File: src/rtl/vedic_pkg.sv
// Shared defaults and the accumulator FSM state type for the Vedic MAC stage.
package vedic_pkg;

  localparam int WIDTH_DEF = 8;
  localparam int ACC_W_DEF = 24;
  localparam int CNT_W_DEF = 8;

  typedef enum logic {
    EMPTY = 1'b0,
    RUN   = 1'b1
  } acc_state_t;

endpackage : vedic_pkg

File: src/rtl/vedic_mult.sv
// Unsigned WIDTH x WIDTH multiplier built from the vertical-and-crosswise
// (Urdhva-Tiryagbhyam) column sums: column k collects every a[i]*b[k-i]
// partial-product bit, and the columns are then weighted by 2^k and summed.
module vedic_mult #(
  parameter int WIDTH = 8
) (
  input  logic [WIDTH-1:0]   a,
  input  logic [WIDTH-1:0]   b,
  output logic [2*WIDTH-1:0] product
);

  // Column sums of the crosswise partial products, then weighted accumulation.
  always_comb begin
    logic [2*WIDTH-1:0] row;
    logic [2*WIDTH-1:0] col;
    logic [2*WIDTH-1:0] bit_sel;
    product = '0;
    row     = '0;
    col     = '0;
    bit_sel = '0;
    for (int k = 0; k < 2*WIDTH-1; k++) begin
      col = '0;
      for (int i = 0; i < WIDTH; i++) begin
        // Row i is b gated by a[i], shifted into place; its bit k is a[i]&b[k-i].
        row     = {{WIDTH{1'b0}}, (b & {WIDTH{a[i]}})} << i;
        bit_sel = row >> k;
        col     = col + {{(2*WIDTH-1){1'b0}}, bit_sel[0]};
      end
      product = product + (col << k);
    end
  end

endmodule : vedic_mult

File: src/rtl/vedic_mac_stage.sv
// Pipelined multiply-accumulate stage: S1 operand register, S2 product
// register, then an accumulator that emits one result per dot product.
// state | meaning
// EMPTY | no beats accumulated since the last result was emitted
// RUN   | a dot product is partially accumulated
module vedic_mac_stage
  import vedic_pkg::*;
#(
  parameter int WIDTH = WIDTH_DEF,
  parameter int ACC_W = ACC_W_DEF,
  parameter int CNT_W = CNT_W_DEF
) (
  input  logic             clk,
  input  logic             rst_n,
  input  logic             in_valid,
  output logic             in_ready,
  input  logic [WIDTH-1:0] in_a,
  input  logic [WIDTH-1:0] in_b,
  input  logic             in_last,
  output logic             out_valid,
  input  logic             out_ready,
  output logic [ACC_W-1:0] out_acc,
  output logic [CNT_W-1:0] out_count,
  output logic             out_overflow
);

  // The whole pipeline stalls only while a result is waiting on the consumer.
  logic adv;
  assign adv      = !(out_valid && !out_ready);
  assign in_ready = adv;

  logic             s1_valid, s1_last;
  logic [WIDTH-1:0] s1_a, s1_b;

  // S1: capture the offered beat, or a bubble when nothing is offered.
  always_ff @(posedge clk or negedge rst_n) begin
    if (!rst_n) begin
      s1_valid <= 1'b0;
      s1_last  <= 1'b0;
      s1_a     <= '0;
      s1_b     <= '0;
    end else if (adv) begin
      s1_valid <= in_valid;
      s1_last  <= in_last;
      s1_a     <= in_a;
      s1_b     <= in_b;
    end
  end

  logic [2*WIDTH-1:0] prod;

  vedic_mult #(.WIDTH(WIDTH)) u_mult (
    .a       (s1_a),
    .b       (s1_b),
    .product (prod)
  );

  logic               s2_valid, s2_last;
  logic [2*WIDTH-1:0] s2_prod;

  // S2: register the product alongside its control bits.
  always_ff @(posedge clk or negedge rst_n) begin
    if (!rst_n) begin
      s2_valid <= 1'b0;
      s2_last  <= 1'b0;
      s2_prod  <= '0;
    end else if (adv) begin
      s2_valid <= s1_valid;
      s2_last  <= s1_last;
      s2_prod  <= prod;
    end
  end

  acc_state_t       state, state_next;
  logic [ACC_W-1:0] acc;
  logic [CNT_W-1:0] cnt;
  logic             ovf;
  logic             beat;

  assign beat = adv && s2_valid;

  // Accumulator FSM state register.
  always_ff @(posedge clk or negedge rst_n) begin
    if (!rst_n) state <= EMPTY;
    else        state <= state_next;
  end

  logic [ACC_W-1:0] acc_base;
  logic [CNT_W-1:0] cnt_base;
  logic             ovf_base;
  logic [ACC_W:0]   sum;
  logic [ACC_W-1:0] acc_next;
  logic [CNT_W-1:0] cnt_next;
  logic             ovf_next;

  // Next-state and running-sum update; EMPTY always starts from a zero base.
  always_comb begin
    state_next = state;
    acc_base   = acc;
    cnt_base   = cnt;
    ovf_base   = ovf;
    if (state == EMPTY) begin
      acc_base = '0;
      cnt_base = '0;
      ovf_base = 1'b0;
    end
    sum      = {1'b0, acc_base} + {{(ACC_W+1-2*WIDTH){1'b0}}, s2_prod};
    acc_next = sum[ACC_W-1:0];
    cnt_next = (cnt_base == {CNT_W{1'b1}}) ? cnt_base : cnt_base + 1'b1;
    ovf_next = ovf_base | sum[ACC_W];
    if (beat) begin
      state_next = s2_last ? EMPTY : RUN;
    end
  end

  // Running sum: fold in each valid beat, clear when the dot product closes.
  always_ff @(posedge clk or negedge rst_n) begin
    if (!rst_n) begin
      acc <= '0;
      cnt <= '0;
      ovf <= 1'b0;
    end else if (beat) begin
      if (s2_last) begin
        acc <= '0;
        cnt <= '0;
        ovf <= 1'b0;
      end else begin
        acc <= acc_next;
        cnt <= cnt_next;
        ovf <= ovf_next;
      end
    end
  end

  // Result register: load on a closing beat, hold while the consumer stalls.
  always_ff @(posedge clk or negedge rst_n) begin
    if (!rst_n) begin
      out_valid    <= 1'b0;
      out_acc      <= '0;
      out_count    <= '0;
      out_overflow <= 1'b0;
    end else if (adv) begin
      out_valid <= beat && s2_last;
      if (beat && s2_last) begin
        out_acc      <= acc_next;
        out_count    <= cnt_next;
        out_overflow <= ovf_next;
      end
    end
  end

endmodule : vedic_mac_stage

File: config.mk
export PLATFORM = asap7
export DESIGN_NAME = vedic_mac_stage
export DESIGN_NICKNAME = d
export VERILOG_FILES = /design/src/rtl/vedic_pkg.sv /design/src/rtl/vedic_mult.sv /design/src/rtl/vedic_mac_stage.sv
export SDC_FILE = /design/constraint.sdc
export NUM_CORES = 1
export LEC_CHECK = 0
export ABC_CLOCK_PERIOD_IN_PS = 779
export BUFFER_PORTS_ARGS = -buffer_cell BUFx2_ASAP7_75t_R
export CORE_MARGIN = 2
export CORE_UTILIZATION = 50
export CORNER = BC
export DETAILED_ROUTE_END_ITERATION = 6
export GPL_TIMING_DRIVEN = 0
export PLACE_DENSITY = 0.7
export SYNTH_ARGS = -nofsm -noshare
export SYNTH_HDL_FRONTEND = slang
export SYNTH_SLANG_ARGS = --single-unit
File: constraint.sdc
# times in ps, capacitances in fF
create_clock -name clk -period 779 [get_ports clk]
set_input_delay 116.85 -clock clk [delete_from_list [all_inputs] [get_ports clk]]
set_output_delay 116.85 -clock clk [all_outputs]
set_load 5 [all_outputs]
# Yosys cells after proc, flatten, opt, wreduce, memory -nomap -nowiden
# Cells that the tools add are included.
# Widths: inputs -> output; s select.
dict set report totals {
  input_bits 21
  regBits 104
  out_inout_bits 35
}
dict set report op_classes {
  add_sub_neg 65
  n_eq_ne 1
  reduce_logical 6
  muxes 8
  n_bitwise 10
}
# operator n
set op_table {}
lappend op_table {{$add 16x16->16} 8}
lappend op_table {{$add 16x15->16} 5}
lappend op_table {{$and 8x8->8} 8}
lappend op_table {{$mux 24} 2}
lappend op_table {{$add 11x1->11} 4}
lappend op_table {{$add 10x1->10} 4}
lappend op_table {{$add 8x1->8} 5}
lappend op_table {{$add 12x1->12} 3}
lappend op_table {{$add 9x1->9} 3}
lappend op_table {{$add 1x1->2} 13}
lappend op_table {{$add 13x1->13} 2}
lappend op_table {{$add 24x16->25} 1}
lappend op_table {{$mux 8} 3}
lappend op_table {{$add 7x1->7} 3}
lappend op_table {{$add 2x1->3} 6}
lappend op_table {{$add 1x16->16} 1}
lappend op_table {{$add 14x1->14} 1}
lappend op_table {{$add 3x1->4} 3}
lappend op_table {{$add 4x1->5} 2}
lappend op_table {{$add 8x1->8 const B} 1}
lappend op_table {{$eq 8x8->1 const B} 1}
lappend op_table {{$logic_and 1x1->1} 3}
lappend op_table {{$mux 1} 3}
lappend op_table {{$logic_not 1->1} 2}
lappend op_table {{other kinds (3)} 3}

# Logic depth before layout (Yosys ltp)
dict set report depth {
  depth_word 16
  mapped_depth 27
}

# By module
# A second synthesis with hierarchy kept.
dict set report unflattened {
  hier_cells 1130
  area_unflattened_um2 142.826
}
# module n_inst area_each_um2 cells_each
set modules_own_cells {}
lappend modules_own_cells {vedic_mac_stage 1 104.203 788}
lappend modules_own_cells {vedic_mult 1 38.622 342}

# Worst setup path after synthesis
# No wires, ideal clock.
dict set report synth_path {
  path_kind {register to register}
  start {register s1_b[6]}
  end {register s2_prod[14]}
  stages_incl_launch_ff 22
  synth_period_minus_slack_ps 607.7
  required_ps 763.8
  n_path_buf 1
  arrival_ps 592.5
  slack_ps 171.3
  cell_sequence {DFFASRHQNx1 -> BUFx2 -> NOR2x1 -> FAx1 -> INVx1 -> FAx1 -> INVx1 -> FAx1 -> OR3x1 -> OR4x1 -> INVx1 -> AOI211x1 -> FAx1 -> INVx1 -> FAx1 -> XNOR2x2 -> AO21x1 -> AO21x2 -> OA31x2 -> OA31x2 -> XNOR2x1 -> AOI21x1}
}
dict set report synth_between {
  elab_chain_len 16
  word_cells_on_any_way 51
  cone_classes {add/sub (43); bitwise (8)}
}
# item line_no
set synth_lines {}
lappend synth_lines {{start: declaration} vedic_mac_stage.sv:33} ;# logic [WIDTH-1:0] s1_a, s1_b;
lappend synth_lines {{start signal: assignment} vedic_mac_stage.sv:46} ;# s1_b <= in_b;
lappend synth_lines {{$and 8x8->8, on equally long branches} n/a}
lappend synth_lines {{$add 1x1->2} vedic_mult.sv:27} ;# col = col + {{(2*WIDTH-1){1'b0}}, bit_sel[0]};
lappend synth_lines {{$add 2x1->3} vedic_mult.sv:27}
lappend synth_lines {{$add 10x1->10 / $add 3x1->4 (equally long branches)} vedic_mult.sv:27}
lappend synth_lines {{$add 10x1->10 / $add 4x1->5 (equally long branches)} vedic_mult.sv:27}
lappend synth_lines {{$add 10x1->10 / $add 9x1->9 (equally long branches) (2 in a row)} vedic_mult.sv:27}
lappend synth_lines {{$add 16x16->16 / $add 9x1->9 (equally long branches)} {vedic_mult.sv:29, vedic_mult.sv:27}}
lappend synth_lines {{$add 16x16->16 (3 in a row)} vedic_mult.sv:29} ;# product = product + (col << k);
lappend synth_lines {{$add 16x15->16 (3 in a row)} vedic_mult.sv:29}
lappend synth_lines {{$add 16x15->16 * (2 in a row)} vedic_mult.sv:29}
lappend synth_lines {{end signal: assignment} vedic_mac_stage.sv:70} ;# s2_prod <= prod;
lappend synth_lines {{end: declaration} vedic_mac_stage.sv:59} ;# logic [2*WIDTH-1:0] s2_prod;
# Mark *: on every way between the ends. The rest lies on a longest branch, timed or not.
# A chain may end at the register's enable or synchronous reset.

# Worst setup path in the final report
# Same ends and word-level chain as after synthesis.

==> results.py <==
metrics = {
    "synth": {
        "syn_area_per_cell_um2": 0.134,
        "yosysSeqAreaShare_pct": 33.3,
        "synth_common_cells": "INVx1 (113), DFFASRHQNx1 (104), NOR2x1 (96)",
        "synth_top_area_share_pct": 33.3,
        "synth_warnings": 1,
        "netlist_area_um2": 119,
        "synth.most_common_cell": "INVx1",
        "async_flop_share_pct": 100,
        "synthTopCellsByArea": "DFFASRHQNx1 (33%), XNOR2x2 (8.4%), NOR2x1 (7.1%)",
        "ys_ff_latch": 104,
        "synth_cell_types": 41,
        "postSynthCellCount": 884,
        "yosys_most_used_dff": "DFFASRHQNx1",
        "yosys.area.top_type": "DFFASRHQNx1",
    },
    "timing": {
        "tns_ps": 0,
        "period_needed_ps": 652,
        "relSlewSlack_pct": 59.4,
        "drv_slew": 0,
        "tightest_slew_ps": 130,
        "finClkSkew_ps": 6.57,
        "rsz0062_at_grt": "false",
        "fin_crit_sh_pct": 83.7,
        "hold_violations": 0,
        "setup_viol": 0,
        "clock.fmax_mhz": 1530,
    },
    "die": {
        "start_util_pct": 51.1,
        "row_count": 56,
        "die_area_um2": 376,
        "die_h_um": 19.4,
        "core_area_um2": 232,
        "io_pins": 56,
        "dieWidth_um": 19.4,
    },
    "worst_hold_path": {
        "hold_path_class": "reg -> reg",
        "min_from": "acc[6]",
        "min_path_cells": 1,
        "min_to": "acc[6]",
    },
    "clock_tree": {
        "cts_root_buffer": "BUFx4",
        "cts.sinks": 104,
        "h-tree-depth": 3,
        "numCtsBuffers": 9,
        "holdBufCountCts": 0,
        "cts_tree": "done",
        "clock_latency_ps": 53,
        "cts_resized": 0,
        "clk_pin_slew_ps": 25,
        "clockBufferDepth": 2,
        "postCtsSetupRepairBufs": 0,
    },
    "flow_run": {
        "maxCapViolations": 0,
    },
    "final_layout": {
        "fin_area_um2": 133,
        "area_growth_pct": 12.4,
        "antenna_cells": 0,
        "fin_nets": 1113,
        "drive_gt1_share_pct": 32.7,
    },
    "drt": {
        "ant_nets": 0,
        "drc_errors": 0,
        "wire_per_inst_um": 1.86,
        "dr.pass1.iters": 4,
        "viasPerCell": 6.66,
        "wl_um": 2180,
        "drt-initial-drc-count": 180,
        "num_vias": 7804,
    },
    "critical_path": {
        "path_buf_inv": 5,
        "critical_path.top_delay_family": "adder cells",
        "path_class": "reg -> reg",
        "slowest_delay_ps": 69,
        "cpMostUsedCell": "FAx1",
        "worstSetupEndpointType": "flip-flop",
        "crit_chain": "BUFx2 -> NOR2x1 -> FAx1 -> INVx1 -> FAx1 -> INVx1 -> FAx1 -> OR3x1 -> OR4x1 -> INVx1 -> AOI211x1 -> FAx1 -> INVx1 -> FAx1 -> XNOR2x2 -> AO21x1 -> AO21x2 -> OA31x2 -> OA31x2 -> XNOR2x1 -> AOI21x1",
        "start_kind": "flip-flop",
        "r2r-end": "s2_prod[14]",
        "r2r_cells": 21,
        "critPathArrivalTime_ps": 688,
        "worstPathRequired_ps": 815,
        "r2r_slack_ps": 127,
        "crit_fanout": 10,
        "slowest_stage": "FAx1",
        "timing.rr.start": "s1_b[6]",
    },
    "place": {
        "hpwlAfterDp_um": 1700,
        "placed_area_um2": 131,
        "gp_congestion": 0.579,
        "portBuffers": 55,
    },
    "global_routing": {
        "grt_pass1_vias": 7284,
        "grt_first_pass_wirelength_um": 3570,
        "grt_usage_pct": 7.01,
        "grt_max_degree": 44,
        "overflow": 0,
    },
    "status": {
        "status": "finished, final reports clean",
    },
    "power": {
        "leakagePower_nw": 72.9,
        "power_density_mw_per_mm2": 15900,
        "ir_drop_v": 0.00477,
    },
}
## worst max-delay path by stage
stage	from	end	slack, ps	cells past startpoint
2_1_floorplan	s1_b[6]	s2_prod[14]	171	21
3_3_place_gp	state	out_acc[15]	138	27
3_5_place_dp	s1_b[6]	s2_prod[14]	132	21
4_1_cts	s1_b[6]	s2_prod[14]	124	21
5_1_grt	s1_b[6]	s2_prod[14]	91	21
6_report	s1_b[6]	s2_prod[14]	127	21
## state kept, by name, summed over array words and instances, names as in the netlist, 8 cells and up
| signal | flops |
|---|---|
| s1_a | 8 |
| cnt | 8 |
| out_count | 8 |
| out_acc | 24 |
| s1_b | 8 |
| acc | 24 |
| s2_prod | 16 |
## per-stage QoR
stage / total power, W / instances / utilization (%) / setup WS (ps) / hold slack, ps
6_report: 0.00212 / 1172 / 57.5 / 127 / 39.1
2_1_floorplan: 0.00187 / 987 / - / 171 / 37.2
5_1_grt: 0.00221 / 1172 / 57.5 / 91.2 / 40.5
4_1_cts: 0.00213 / 1172 / 57.5 / 124 / 39.1
3_5_place_dp: 0.00202 / 1156 / 56.5 / 132 / 38.6
3_3_place_gp: 0.00201 / 1154 / 56.2 / 138 / 38.2
## area by class of cell
| type | count | area, µm² |
|---|---|---|
| Buffer | 53 | 3.99 |
| Clock buffer | 10 | 0.991 |
| Clock inverter | 6 | 1.30 |
| Multi-Input combinational cell | 613 | 70.1 |
| Timing Repair Buffer | 57 | 4.65 |
| Inverter | 113 | 4.94 |
| Tap cell | 112 | 3.27 |
| Sequential cell | 104 | 39.4 |
| Tie cell | 104 | 4.55 |
| Fill cell | 1284 | 98.7 |
## layer usage
layer  global-route usage [%]  vias up  wire, µm
M1                          -     3047         -
M4                       1.51       51       170
M6                          0        0         0
M5                       1.50        0        55
M3                       15.3      345      1130
M2                       15.4     4361       817
M7                          0        -         0
## cell families (layout without fill, tap and decap cells)
logic type / count (synthesis) / count (layout) / share of synthesized area (%)
xor+xnor: 82 / 82 / 11.2
flops: 104 / 104 / 33.3
simple gates: 286 / 286 / 21.6
other cells: 1 / 104 / 0.0369
compound gates: 194 / 194 / 18.5
fa+ha+maj: 51 / 51 / 7.92
buf+inv: 166 / 239 / 7.54
## cell usage in the layout (no fill, tap or decap), types with 3 or more instances in the layout
cell / Yosys / routed
FAx1: 37 / 37
OR4x1: 9 / 9
MAJx2: 14 / 14
INVx5: 0 / 3
XNOR2x1: 5 / 5
AOI211x1: 3 / 3
INVx1: 113 / 113
OA211x2: 9 / 9
XOR2x2: 15 / 15
BUFx2: 48 / 104
XNOR2x2: 62 / 62
AND4x1: 3 / 3
OR3x1: 49 / 49
OR2x2: 36 / 36
BUFx4: 0 / 9
OA21x2: 41 / 41
AOI21x1: 8 / 8
BUFx3: 4 / 4
AND5x1: 4 / 4
AO22x1: 6 / 6
AND2x2: 33 / 33
TIEHIx1: 1 / 104
NAND2x1: 30 / 30
AO21x1: 66 / 66
NOR2x1: 96 / 96
AO221x1: 10 / 10
DFFASRHQNx1: 104 / 104
OAI22x1: 18 / 18
AND3x1: 21 / 21
OAI21x1: 19 / 19
## report_power, final
group          leakage, nW  total [W]  internal, W  switching [W]
logic                 60.0    0.00167     0.000859       0.000812
registers             11.6   0.000331     0.000282      0.0000495
clock network         1.32   0.000116    0.0000376      0.0000780
No activity file was read; power rests on OpenSTA's default activity.
